### config.mk
export PLATFORM = ihp-sg13g2
export DESIGN_NAME = rename_regfile
export DESIGN_NICKNAME = d
export VERILOG_FILES = /design/src/rtl/rename_regfile_pkg.sv /design/src/rtl/rename_regfile_entry.sv /design/src/rtl/rename_regfile.sv
export SDC_FILE = /design/constraint.sdc
export NUM_CORES = 1
export LEC_CHECK = 0
export BUFFER_PORTS_ARGS = -buffer_cell sg13g2_buf_2
export CAP_MARGIN = 25
export CORE_ASPECT_RATIO = 0.6
export CORE_UTILIZATION = 50
export CTS_BUF_LIST = sg13g2_buf_16
export CTS_CLUSTER_SIZE = 6
export DETAILED_ROUTE_END_ITERATION = 16
export HOLD_SLACK_MARGIN = 0.15
export PLACE_DENSITY = 0.72
export SETUP_SLACK_MARGIN = 0.1
export SLEW_MARGIN = 30
export SYNTH_ARGS = -nofsm -noshare
export SYNTH_HDL_FRONTEND = slang
export SYNTH_HIERARCHICAL = 1
export SYNTH_SLANG_ARGS = --single-unit
### constraint.sdc
create_clock -name clk -period 1.05 [get_ports clk]
set_clock_uncertainty 0.15 [all_clocks]
set_input_delay 0.105 -clock clk [delete_from_list [all_inputs] [get_ports clk]]
set_output_delay 0.105 -clock clk [all_outputs]
set_load 0.02 [all_outputs]
### src/rtl/rename_regfile_pkg.sv
// Shared defaults and wiring types for the rename register file.
// Build option RENAME_REGFILE_BYPASS_EN enables same-cycle commit-to-read forwarding.
package rename_regfile_pkg;

    localparam int unsigned REGS_DEFAULT   = 8;
    localparam int unsigned DATA_W_DEFAULT = 16;
    localparam int unsigned TAG_W_DEFAULT  = 3;
    localparam int unsigned COMMIT_DEFAULT = 1;
    localparam int unsigned RA_W_DEFAULT   = $clog2(REGS_DEFAULT);

    typedef struct packed {
        logic                      valid;
        logic [RA_W_DEFAULT-1:0]   dest;
        logic [TAG_W_DEFAULT-1:0]  tag;
        logic [DATA_W_DEFAULT-1:0] data;
    } commit_t;

    function automatic logic tag_match(input logic [TAG_W_DEFAULT-1:0] stored,
                                       input logic [TAG_W_DEFAULT-1:0] retiring);
        return stored == retiring;
    endfunction

endpackage

### src/rtl/rename_regfile_entry.sv
// One architectural register: data word, busy bit and pending-producer tag.
// Priority: reset, then flush/dispatch for busy/tag; commit always writes data.
module rename_regfile_entry #(
    parameter int unsigned DATA_W = 16,
    parameter int unsigned TAG_W  = 3
) (
    input  logic              clk,
    input  logic              rst,
    input  logic              flush,
    input  logic              disp_hit,
    input  logic [TAG_W-1:0]  disp_tag,
    input  logic              commit_hit,
    input  logic [TAG_W-1:0]  commit_tag,
    input  logic [DATA_W-1:0] commit_data,
    output logic [DATA_W-1:0] data,
    output logic              busy,
    output logic [TAG_W-1:0]  tag
);

    always_ff @(posedge clk) begin
        if (rst) begin
            data <= '0;
            busy <= 1'b0;
            tag  <= '0;
        end else begin
            if (commit_hit) begin
                data <= commit_data;
            end
            // Flush drops a same-cycle dispatch; otherwise dispatch beats the commit's busy clear.
            if (flush) begin
                busy <= 1'b0;
            end else if (disp_hit) begin
                busy <= 1'b1;
                tag  <= disp_tag;
            end else if (commit_hit && (tag == commit_tag)) begin
                busy <= 1'b0;
            end
        end
    end

endmodule

### src/rtl/rename_regfile.sv
// Architectural register file with rename status: decode, commit-port priority, read muxes.
// Define RENAME_REGFILE_BYPASS_EN to forward same-cycle commits onto the read ports.
module rename_regfile
    import rename_regfile_pkg::*;
#(
    parameter int unsigned NUM_REGS   = REGS_DEFAULT,
    parameter int unsigned DATA_W     = DATA_W_DEFAULT,
    parameter int unsigned TAG_W      = TAG_W_DEFAULT,
    parameter int unsigned NUM_RD     = 2,
    parameter int unsigned NUM_COMMIT = COMMIT_DEFAULT,
    localparam int unsigned RA_W      = $clog2(NUM_REGS)
) (
    input  logic                         clk,
    input  logic                         rst,
    input  logic [NUM_RD*RA_W-1:0]       rd_addr,
    output logic [NUM_RD-1:0]            rd_busy,
    output logic [NUM_RD*TAG_W-1:0]      rd_tag,
    output logic [NUM_RD*DATA_W-1:0]     rd_data,
    input  logic                         disp_valid,
    input  logic [RA_W-1:0]              disp_dest,
    input  logic [TAG_W-1:0]             disp_tag,
    input  logic [NUM_COMMIT-1:0]        commit_valid,
    input  logic [NUM_COMMIT*RA_W-1:0]   commit_dest,
    input  logic [NUM_COMMIT*TAG_W-1:0]  commit_tag,
    input  logic [NUM_COMMIT*DATA_W-1:0] commit_data,
    input  logic                         flush
);

    logic              d_hit  [NUM_REGS];
    logic              c_hit  [NUM_REGS];
    logic [TAG_W-1:0]  c_tag  [NUM_REGS];
    logic [DATA_W-1:0] c_data [NUM_REGS];

    logic              r_busy [NUM_REGS];
    logic [TAG_W-1:0]  r_tag  [NUM_REGS];
    logic [DATA_W-1:0] r_data [NUM_REGS];

    // Ascending scan: the highest-index (youngest) matching port overrides older ones.
    always_comb begin
        for (int unsigned r = 0; r < NUM_REGS; r++) begin
            d_hit[r]  = disp_valid && (disp_dest == RA_W'(r));
            c_hit[r]  = 1'b0;
            c_tag[r]  = '0;
            c_data[r] = '0;
            for (int unsigned i = 0; i < NUM_COMMIT; i++) begin
                if (commit_valid[i] && (commit_dest[i*RA_W +: RA_W] == RA_W'(r))) begin
                    c_hit[r]  = 1'b1;
                    c_tag[r]  = commit_tag[i*TAG_W +: TAG_W];
                    c_data[r] = commit_data[i*DATA_W +: DATA_W];
                end
            end
        end
    end

    for (genvar r = 0; r < NUM_REGS; r++) begin : g_reg
        rename_regfile_entry #(
            .DATA_W (DATA_W),
            .TAG_W  (TAG_W)
        ) u_entry (
            .clk         (clk),
            .rst         (rst),
            .flush       (flush),
            .disp_hit    (d_hit[r]),
            .disp_tag    (disp_tag),
            .commit_hit  (c_hit[r]),
            .commit_tag  (c_tag[r]),
            .commit_data (c_data[r]),
            .data        (r_data[r]),
            .busy        (r_busy[r]),
            .tag         (r_tag[r])
        );
    end

    for (genvar p = 0; p < NUM_RD; p++) begin : g_rd
        logic [RA_W-1:0] addr;
        assign addr = rd_addr[p*RA_W +: RA_W];

`ifdef RENAME_REGFILE_BYPASS_EN
        always_comb begin
            rd_busy[p]                = r_busy[addr];
            rd_tag[p*TAG_W +: TAG_W]  = r_tag[addr];
            rd_data[p*DATA_W +: DATA_W] = r_data[addr];
            // Dispatch is never forwarded, so a same-cycle rename stays invisible here.
            if (c_hit[addr]) begin
                rd_data[p*DATA_W +: DATA_W] = c_data[addr];
                if (r_tag[addr] == c_tag[addr]) begin
                    rd_busy[p] = 1'b0;
                end
            end
        end
`else
        always_comb begin
            rd_busy[p]                  = r_busy[addr];
            rd_tag[p*TAG_W +: TAG_W]    = r_tag[addr];
            rd_data[p*DATA_W +: DATA_W] = r_data[addr];
        end
`endif
    end

endmodule
==> out/metrics.yaml, run 1 <==
clock_sink_count: 160
place.port_buffers: 78
clock_tree.root_cell: "buf_16"
clock_power_share: 0.481
fin_max_slew_vios: 0
design.portCount: 79
failed_checks: "fanout limit, setup timing"
p_leak_nw: 870
cp-end-kind: "primary output"
ys.flop_type: "dfrbpq_1"
die_outline_area_um2: 54000
timing.critical_path.fanout_max: 3
route.detailed.vias_per_inst: 6.24
cts_tree: "built"
holdWs_ns: 0.0242
drt_pass1_iterations: 5
timing.final.hold_violations: 0
r2r-end: "g_reg[2].u_entry/busy"
setup_ws_ns: -0.238
tapcell.inserted: 0
area.growth.synth_to_final_pct: 44.3
initial_core_util: 0.517
gpl.final_weighted_congestion: 0.488
hold_path.class: "in2reg"
synth.ff_latch_count: 160
num_rows: 39
die_w_um: 289
dpl.hpwl_um: 36500
powerDensity_nw_per_um2: 697
max_freq_ghz: 0.777
numCtsBuffers: 49
yosys_warnings: 11
power.share.switching: 0.174
grt_setup_unrepaired: "yes"
core_um2: 37300
route.final.wire_length_um: 51900
vdd_ir_drop_max_v: 0.0192
period_share: 1.23
initial_antenna_violation_count: 0
p_comb_frac: 0.090
insertedDiodeCount: 0
slew-limit-headroom: 0.909
critPathLaunch: "g_reg[7].u_entry/data[3]"
mappedNetlistArea_um2: 19300
congestion_overflow_gr: 0
max_slew.worst_pin.slew_ns: 0.228
list_of_cells_traversed_by_the_critical_path: "mux4_1 -> mux2_2 -> buf_8"
netlist_cell_types: 20
global_route.usage.total: 0.119
worstReg2RegStart: "g_reg[2].u_entry/tag[2]"
post-route-min-period_ns: 1.29
status: "complete, but fails checks"
drv_fanout: 1
synth_common_cells: "nand2b_1, dfrbpq_1, nand2_1"
worst_skew_pair.late_latency_ns: 0.29
yosys.area.top_type_share: 0.406
worstPathRequired_ns: 0.79
avgSynthCellArea_um2: 17.5
fp.dieH_um: 187
vias_in_the_first_global_route: 9833
ys_top_cells_by_area: "dfrbpq_1, mux4_1, nand2b_1"
arrival_time_of_the_worst_setup_path_ns: 1.03
nNetsFinal: 1615
cap_viol_max_count: 0
power.sequential.fraction: 0.429
timing.final.setup_violations: 48
regArea_um2: 7980
synth.largest_area_cell: "dfrbpq_1"
critical_path.slowest_cell: "mux4_1"
clkSlewWorstSetupHoldPaths_ns: 0.02
setup.reg_to_reg.worst_slack_ns: 0.06
worstHoldStart: "flush"
cts.htree.levels: 5
slowest_cell_delay_on_critical_path_ns: 0.25
cts.path.max_buffers: 3
fillCellCount: 1446
netSwitchingPower_w: 0.00338
drc_errors: 0
fraction_of_layout_instances_using_a_drive_strength_above_1: 0.351
num_vias: 9819
synth-seq-area-share: 0.406
reg2reg_depth: 5
drt-initial-drc-count: 623
setup.worst_path.start_class: "flip-flop"
pin_count_of_the_biggest_net_entering_global_routing: 17
worst_hold_path.num_cells: 4
multiInputGateArea_um2: 10800
drt-wirelength-per-cell_um: 32.9
crit_type: "reg2out"
ant_nets: 0
place_inst: 1455
synth.most_common_cell: "nand2b_1"
netlist_instances: 1105
internal_power_w: 0.0160
final_cells: 1574
grt_first_pass_wirelength_um: 73400
hold_end: "g_reg[1].u_entry/tag[2]"
==> kinds of logic (layout without fill, tap and decap cells) <==
family / after synthesis / count (layout) / share of synthesized area
buffers and inverters: 118 / 435 / 0.0731
AO/OA/AOI/OAI: 152 / 152 / 0.0715
multiplexers: 120 / 120 / 0.196
XOR/XNOR: 24 / 24 / 0.0181
flip-flops: 160 / 160 / 0.406
other: 8 / 160 / 0.00301
AND/OR/NAND/NOR: 523 / 523 / 0.233
==> worst max-delay path, delay by kind of cell, from the launching register on <==
family   cells  cell delay (ns)
mux          2             0.45
flops        1             0.19
buf+inv      1             0.10
==> timing repair <==
action	in CTS	in global routing
hold endpoints to repair	160	136
hold buffers	21	3
setup buffers	23	27
endpoints found under the setup margin	58	183
pin swaps	11	53
resized for setup	130	175
==> placed cells by master (no fill, tap or decap), types with 51 or more instances in the layout <==
| cell type | n |
|---|---|
| tiehi | 160 |
| nand2_1 | 105 |
| buf_8 | 101 |
| nand2b_1 | 161 |
| nor3_1 | 89 |
| dfrbpq_2 | 80 |
| buf_16 | 66 |
| nand2_2 | 51 |
| mux4_1 | 80 |
| a21oi_1 | 138 |
| buf_1 | 102 |
| dfrbpq_1 | 80 |
| buf_2 | 96 |
==> power groups by stage <==
stage | Clock (W) | Sequential (W) | Combinational [W]
finish | 0.00933 | 0.00834 | 0.00174
global route | 0.00960 | 0.00833 | 0.00182
CTS | 0.00930 | 0.00833 | 0.00158
detailed placement | 0 | 0.00838 | 0.00148
global placement | 0 | 0.00838 | 0.00146
floorplan | 0 | 0.00837 | 0.000992
==> worst max path at each step <==
| stage | to | slack [ns] | cells after the start |
|---|---|---|---|
| floorplan | g_reg[0].u_entry/busy | 0.03 | 7 |
| global placement | g_reg[1].u_entry/busy | -0.25 | 9 |
| global route | rd_data[19] | -0.29 | 3 |
| finish | rd_data[19] | -0.24 | 3 |
| CTS | rd_data[19] | -0.27 | 3 |
| detailed placement | g_reg[1].u_entry/data[3] | -0.38 | 9 |
==> state kept, by name, summed over array words and instances, names as in the netlist <==
signal and cells:
g.u_entry/busy 8, g.u_entry/data 128, g.u_entry/tag 24
==> per-layer routing <==
metal   GRT usage  up-vias  wire (um)  part of all wire
Metal1          -     4841          -                 -
Metal2      0.273     4644      25700              0.50
Metal3      0.208      321      24300              0.47
Metal4    0.00132       13       1700             0.033
Metal5          0        -         82            0.0016
==> layout make-up <==
cell class,count,share of cell area
clock buffer,49,0.0798
inverter,19,0.00515
multi-input combinational,819,0.388
sequential,160,0.287
tie,160,0.0417
timing repair buffer,367,0.199
==> stage by stage <==
step           worst slack, ns  TNS [ns]  cell area [um^2]  total power [W]   util
4_1_cts                 -0.274     -7.33             26600           0.0192  0.713
2_1_floorplan           0.0305         0             21000          0.00936      -
3_5_place_dp            -0.380    -30.61             23200          0.00985  0.622
5_1_grt                 -0.286     -8.69             27800           0.0198  0.747
3_3_place_gp            -0.255    -27.93             23200          0.00984  0.622
6_report                -0.238     -6.36             27800           0.0194  0.747
Power figures use the tool's default switching activity.
==> run 2: changes to the inputs <==
CAP_MARGIN = 10   (was 25)
SKIP_CTS_REPAIR_TIMING = 1   (was not set)
==> run 2 against run 1 <==
The run still ends with fanout limit, setup timing unresolved; worst setup slack worse by 0.0017 ns; count of clock-buffer cells in the layout stayed put; final cell count is 0.76% lower; non-clock buffer count is 12 lower; die area stayed put; utilization is 0.28 points lower; flip-flop and latch count stayed put; sequential share of layout area is 0.089 points higher; critical path depth stayed put; largest cell class unchanged.
==> out/metrics.yaml, run 2 (synthesis results as in run 1) <==
ant_nets: 0  # unchanged
clock_tree.root_cell: "buf_16"
timing.final.setup_violations: 56  # +17%
status: "complete, but fails checks"
insertedDiodeCount: 0  # unchanged
crit_type: "reg2out"
gpl.final_weighted_congestion: 0.488  # unchanged
cts_tree: "built"
critPathLaunch: "g_reg[7].u_entry/data[3]"
drt-initial-drc-count: 706  # +13%
worst_hold_path.num_cells: 4  # unchanged
clock_power_share: 0.479  # -0.002
fin_max_slew_vios: 0  # unchanged
setup.worst_path.start_class: "flip-flop"
reg2reg_depth: 4  # -1
critical_path.slowest_cell: "mux4_1"
route.detailed.vias_per_inst: 6.24  # about the same
die_w_um: 289  # unchanged
core_um2: 37300  # unchanged
design.portCount: 79  # unchanged
period_share: 1.23  # +0.00164
arrival_time_of_the_worst_setup_path_ns: 1.03  # about the same
timing.final.hold_violations: 0  # unchanged
cts.htree.levels: 5  # unchanged
initial_antenna_violation_count: 0  # unchanged
drc_errors: 0  # unchanged
cts.path.max_buffers: 3  # unchanged
final.setup.tns_ns: -6.44  # -0.0797 ns
p_comb_frac: 0.090  # about the same
global_route.usage.total: 0.115  # -0.00354
setup_ws_ns: -0.240  # -0.00172 ns
post-route-min-period_ns: 1.29  # +0.00172 ns
clkSlewWorstSetupHoldPaths_ns: 0.02  # about the same
failed_checks: "fanout limit, setup timing"
timing.critical_path.fanout_max: 3  # unchanged
vdd_ir_drop_max_v: 0.0124  # -35%
worstPathRequired_ns: 0.79  # about the same
fraction_of_layout_instances_using_a_drive_strength_above_1: 0.335  # -0.0159
worstHoldStart: "flush"
list_of_cells_traversed_by_the_critical_path: "mux4_1 -> mux2_2 -> buf_8"
vias_in_the_first_global_route: 9574  # -2.6%
nNetsFinal: 1603  # -0.74%
area.growth.synth_to_final_pct: 43.8
power.share.switching: 0.172  # -0.00259
internal_power_w: 0.0160  # about the same
biggestRegsByFlops: "g.u_entry/data x128, g.u_entry/tag x24, g.u_entry/busy x8"
regMostFlops: "g.u_entry/data"
congestion_overflow_gr: 0  # unchanged
num_vias: 9751  # -0.69%
initial_core_util: 0.517  # unchanged
clock_sink_count: 160  # unchanged
route.final.wire_length_um: 51200  # -1.3%
die_outline_area_um2: 54000  # unchanged
cap_viol_max_count: 0  # unchanged
max_freq_ghz: 0.775  # -0.13%
cp-end-kind: "primary output"
grt_first_pass_wirelength_um: 71100  # -3.1%
numCtsBuffers: 49  # unchanged
num_rows: 39  # unchanged
tapcell.inserted: 0  # unchanged
total_power_w: 0.0194  # -0.23%
drv_fanout: 1  # unchanged
powerDensity_nw_per_um2: 698  # +0.15%
layout_common_cells: "nand2b_1, tiehi, a21oi_1"
r2r-end: "g_reg[6].u_entry/busy"
fp.dieH_um: 187  # unchanged
setup.reg_to_reg.worst_slack_ns: 0.09  # +0.03 ns
drt_pass1_iterations: 4  # -1
power.sequential.fraction: 0.430  # about the same
drt-wirelength-per-cell_um: 32.8  # -0.57%
max_slew.worst_pin.slew_ns: 0.239  # +0.0108 ns
wire_length_on_metal4_um: 1720  # +1.2%
dpl.hpwl_um: 36500  # unchanged
grt_setup_unrepaired: "yes"
most_frequent_standard_cell_in_the_layout_excluding_fill_and_tap_cells: "nand2b_1"
place.port_buffers: 78  # unchanged
wl_metal3_um: 24300  # about the same
pin_count_of_the_biggest_net_entering_global_routing: 17  # unchanged
netSwitchingPower_w: 0.00332  # -1.7%
worst_skew_pair.late_latency_ns: 0.29  # about the same
hold_path.class: "in2reg"
slowest_cell_delay_on_critical_path_ns: 0.26  # about the same
metal2Wirelength_um: 25100  # -2.5%
slew-limit-headroom: 0.905  # -0.00431
worstReg2RegStart: "g_reg[6].u_entry/tag[0]"
largest_register_ff_count: 128  # unchanged
p_leak_nw: 875  # +0.55%
hold_end: "g_reg[1].u_entry/tag[2]"
-- run 2: area by class of cell --
cell class | instances | area, um^2
clock buffers | 49 | 2220
fillers | 1469 | 9550
inverters | 19 | 103
multi-input cells | 819 | 10700
flip-flops and latches | 160 | 7980
tie cells | 160 | 1160
repair buffers | 355 | 5540
-- run 2: worst max path at each step --
| stage | end | cells past startpoint |
|---|---|---|
| after floorplan | g_reg[0].u_entry/busy | 7 |
| after global placement | g_reg[1].u_entry/busy | 9 |
| after detailed placement | g_reg[1].u_entry/data[3] | 9 |
| after CTS | rd_data[19] | 3 |
| after global routing | rd_data[19] | 3 |
| final | rd_data[19] | 3 |
-- run 2: per-layer routing --
metal   part of all wire  global-route usage  up-vias
Metal2              0.49               0.260     4649
Metal3              0.48               0.205      276
Metal5                 0                   0        -
Metal1                 -                   -     4826
Metal4             0.034            0.000993        0
-- run 2: stage by stage --
step	instances	worst slack, ns	util	hold slack, ns	area (um^2)
5_1_grt	1562	-0.285	0.744	0.0310	27700
2_1_floorplan	1257	0.0305	-	0.0157	21000
3_3_place_gp	1454	-0.255	0.622	0.149	23200
6_report	1562	-0.240	0.744	0.0305	27700
3_5_place_dp	1455	-0.380	0.622	0.156	23200
4_1_cts	1504	-0.305	0.682	-0.139	25400
-- run 2: power groups by stage --
stage | Clock (W) | Combinational, W | Sequential (W)
after floorplan | 0 | 0.000992 | 0.00837
after global placement | 0 | 0.00146 | 0.00838
after detailed placement | 0 | 0.00148 | 0.00838
after CTS | 0.00930 | 0.00148 | 0.00832
after global routing | 0.00957 | 0.00183 | 0.00833
final | 0.00928 | 0.00175 | 0.00834
-- run 2: critical path: cells and delay by family (launching register included) --
| family | cells | cell delay (ns) |
|---|---|---|
| mux | 2 | 0.46 |
| flops | 1 | 0.19 |
| buf+inv | 1 | 0.10 |
==> run 3: changes to the inputs <==
==> constraint.sdc (replaced) <==
create_clock -name clk -period 1.05 [get_ports clk]
set_clock_uncertainty 0.15 [all_clocks]
set_input_delay 0.0525 -clock clk [delete_from_list [all_inputs] [get_ports clk]]
set_output_delay 0.0525 -clock clk [all_outputs]
set_load 0.02 [all_outputs]
==> run 3 against run 2 <==
The flow still finishes with violations (fanout limit, setup timing); register-to-register slack barely moved; maximum frequency rose by 9.4%; sequential power barely moved; worst hold slack barely moved; count of clock-buffer cells in the layout did not move; non-clock buffer count rose by 7; critical path depth did not move; via count rose by 0.85%; combinational power fell by 9.7%; die area did not move; cell area fell by 5.1%; largest cell class unchanged; routed wire length fell by 2.7%.
==> out/metrics.yaml, run 3 (synthesis results as in run 1) <==
cts_tree: "built"
gpl.final_weighted_congestion: 0.465  # -4.6%
slew-limit-headroom: 0.873  # -0.0314
regMostFlops: "g.u_entry/data"
fillCellCount: 1644  # +12%
vias_in_the_first_global_route: 9717  # +1.5%
drt_pass1_iterations: 5  # +1
global_route.usage.total: 0.118  # +0.00283
grt_setup_unrepaired: "yes"
largest_register_ff_count: 128  # unchanged
cp-end-kind: "primary output"
status: "complete, but fails checks"
layout_common_cells: "nand2b_1, tiehi, nand2_1"
fraction_of_layout_instances_using_a_drive_strength_above_1: 0.249  # -0.0856
design.portCount: 79  # unchanged
num_vias: 9834  # +0.85%
period_share: 1.12  # -0.105
worstPathRequired_ns: 0.85  # +0.06 ns
drt-initial-drc-count: 716  # +1.4%
insertedDiodeCount: 0  # unchanged
initial_core_util: 0.517  # unchanged
hold_path.class: "in2reg"
final.setup.tns_ns: -3.73  # +2.71 ns
clock_tree.root_cell: "buf_16"
clkSlewWorstSetupHoldPaths_ns: 0.02  # about the same
failed_checks: "fanout limit, setup timing"
cts.htree.levels: 5  # unchanged
route.final.wire_length_um: 49800  # -2.7%
congestion_overflow_gr: 0  # unchanged
route.detailed.vias_per_inst: 6.27  # +0.40%
drv_fanout: 1  # unchanged
max_slew.worst_pin.slew_ns: 0.318  # +0.0787 ns
vdd_ir_drop_max_v: 0.0144  # +17%
multiInputGateArea_um2: 10200  # -5.5%
max_freq_ghz: 0.848  # +9.4%
tapcell.inserted: 0  # unchanged
cts.path.max_buffers: 3  # unchanged
ant_nets: 0  # unchanged
die_w_um: 289  # unchanged
drt-wirelength-per-cell_um: 31.7  # -3.1%
biggestRegsByFlops: "g.u_entry/data x128, g.u_entry/tag x24, g.u_entry/busy x8"
drc_errors: 0  # unchanged
p_leak_nw: 908  # +3.8%
total_power_w: 0.0192  # -1.0%
final_util: 0.706  # -0.0376
timing.final.setup_violations: 44  # -21%
timing.critical_path.fanout_max: 3  # unchanged
initial_antenna_violation_count: 0  # unchanged
worst_skew_pair.late_latency_ns: 0.29  # about the same
clock_sink_count: 160  # unchanged
place.port_buffers: 78  # unchanged
regArea_um2: 7970  # about the same
setup_ws_ns: -0.129  # +0.110 ns
dpl.hpwl_um: 37500  # +2.7%
most_frequent_standard_cell_in_the_layout_excluding_fill_and_tap_cells: "nand2b_1"
arrival_time_of_the_worst_setup_path_ns: 0.98  # -0.05 ns
core_um2: 37300  # unchanged
setup.worst_path.start_class: "flip-flop"
numCtsBuffers: 49  # unchanged
num_rows: 39  # unchanged
area.growth.synth_to_final_pct: 36.5
grt_first_pass_wirelength_um: 72300  # +1.6%
nNetsFinal: 1610  # +0.44%
pin_count_of_the_biggest_net_entering_global_routing: 17  # unchanged
powerDensity_nw_per_um2: 728  # +4.2%
crit_type: "reg2out"
fin_max_slew_vios: 0  # unchanged
post-route-min-period_ns: 1.18  # -0.110 ns
timing.final.hold_violations: 0  # unchanged
cap_viol_max_count: 0  # unchanged
die_outline_area_um2: 54000  # unchanged
fp.dieH_um: 187  # unchanged
==> run 3: worst paths after layout <==
check / end / depth (start not counted) / slack, ns / startpoint
hold / removal: g_reg[5].u_entry/busy / 6 / 0.03 / disp_dest[0]
hold reg to reg: g_reg[1].u_entry/data[8] / 2 / 0.16 / g_reg[1].u_entry/data[8]
setup reg to reg: g_reg[0].u_entry/busy / 4 / 0.10 / g_reg[0].u_entry/tag[1]
setup / recovery: rd_data[27] / 3 / -0.13 / g_reg[7].u_entry/data[11]
==> run 3: metal layers <==
metal | GRT usage | wire length, um | up-vias
Metal1 | - | - | 4846
Metal2 | 0.268 | 23300 | 4589
Metal3 | 0.207 | 23900 | 389
Metal4 | 0.00364 | 2420 | 10
Metal5 | 0.000755 | 166 | -
==> run 3: layout make-up <==
type                       instances  share of cell area
inverter                          19             0.00393
multi-input combinational        819               0.385
sequential                       160               0.303
clock buffer                      49              0.0844
tie                              160              0.0441
timing repair buffer             362               0.180
==> run 3: stage by stage <==
stage | area, um^2 | hold WS (ns) | setup WS, ns | std cells
3_5_place_dp | 22900 | 0.156 | -0.197 | 1470
2_1_floorplan | 20500 | -0.0368 | 0.0453 | 1257
5_1_grt | 26300 | 0.0318 | -0.195 | 1569
6_report | 26300 | 0.0310 | -0.129 | 1569
3_3_place_gp | 22900 | 0.149 | -0.159 | 1466
4_1_cts | 25200 | -0.163 | -0.220 | 1519
==> run 3: report_power, final <==
| group | total [W] | switching (W) | internal, W |
|---|---|---|---|
| clock | 0.00925 | 0.00250 | 0.00675 |
| combinational | 0.00158 | 0.000720 | 0.000860 |
| sequential | 0.00834 | 0.0000186 | 0.00832 |
| total | 0.0192 | 0.00323 | 0.0159 |
==> run 3: worst max-delay path: stages (launching register included) <==
cell	delay, ns
dfrbpq_2	0.22
mux4_1	0.22
mux2_2	0.16
buf_8	0.09
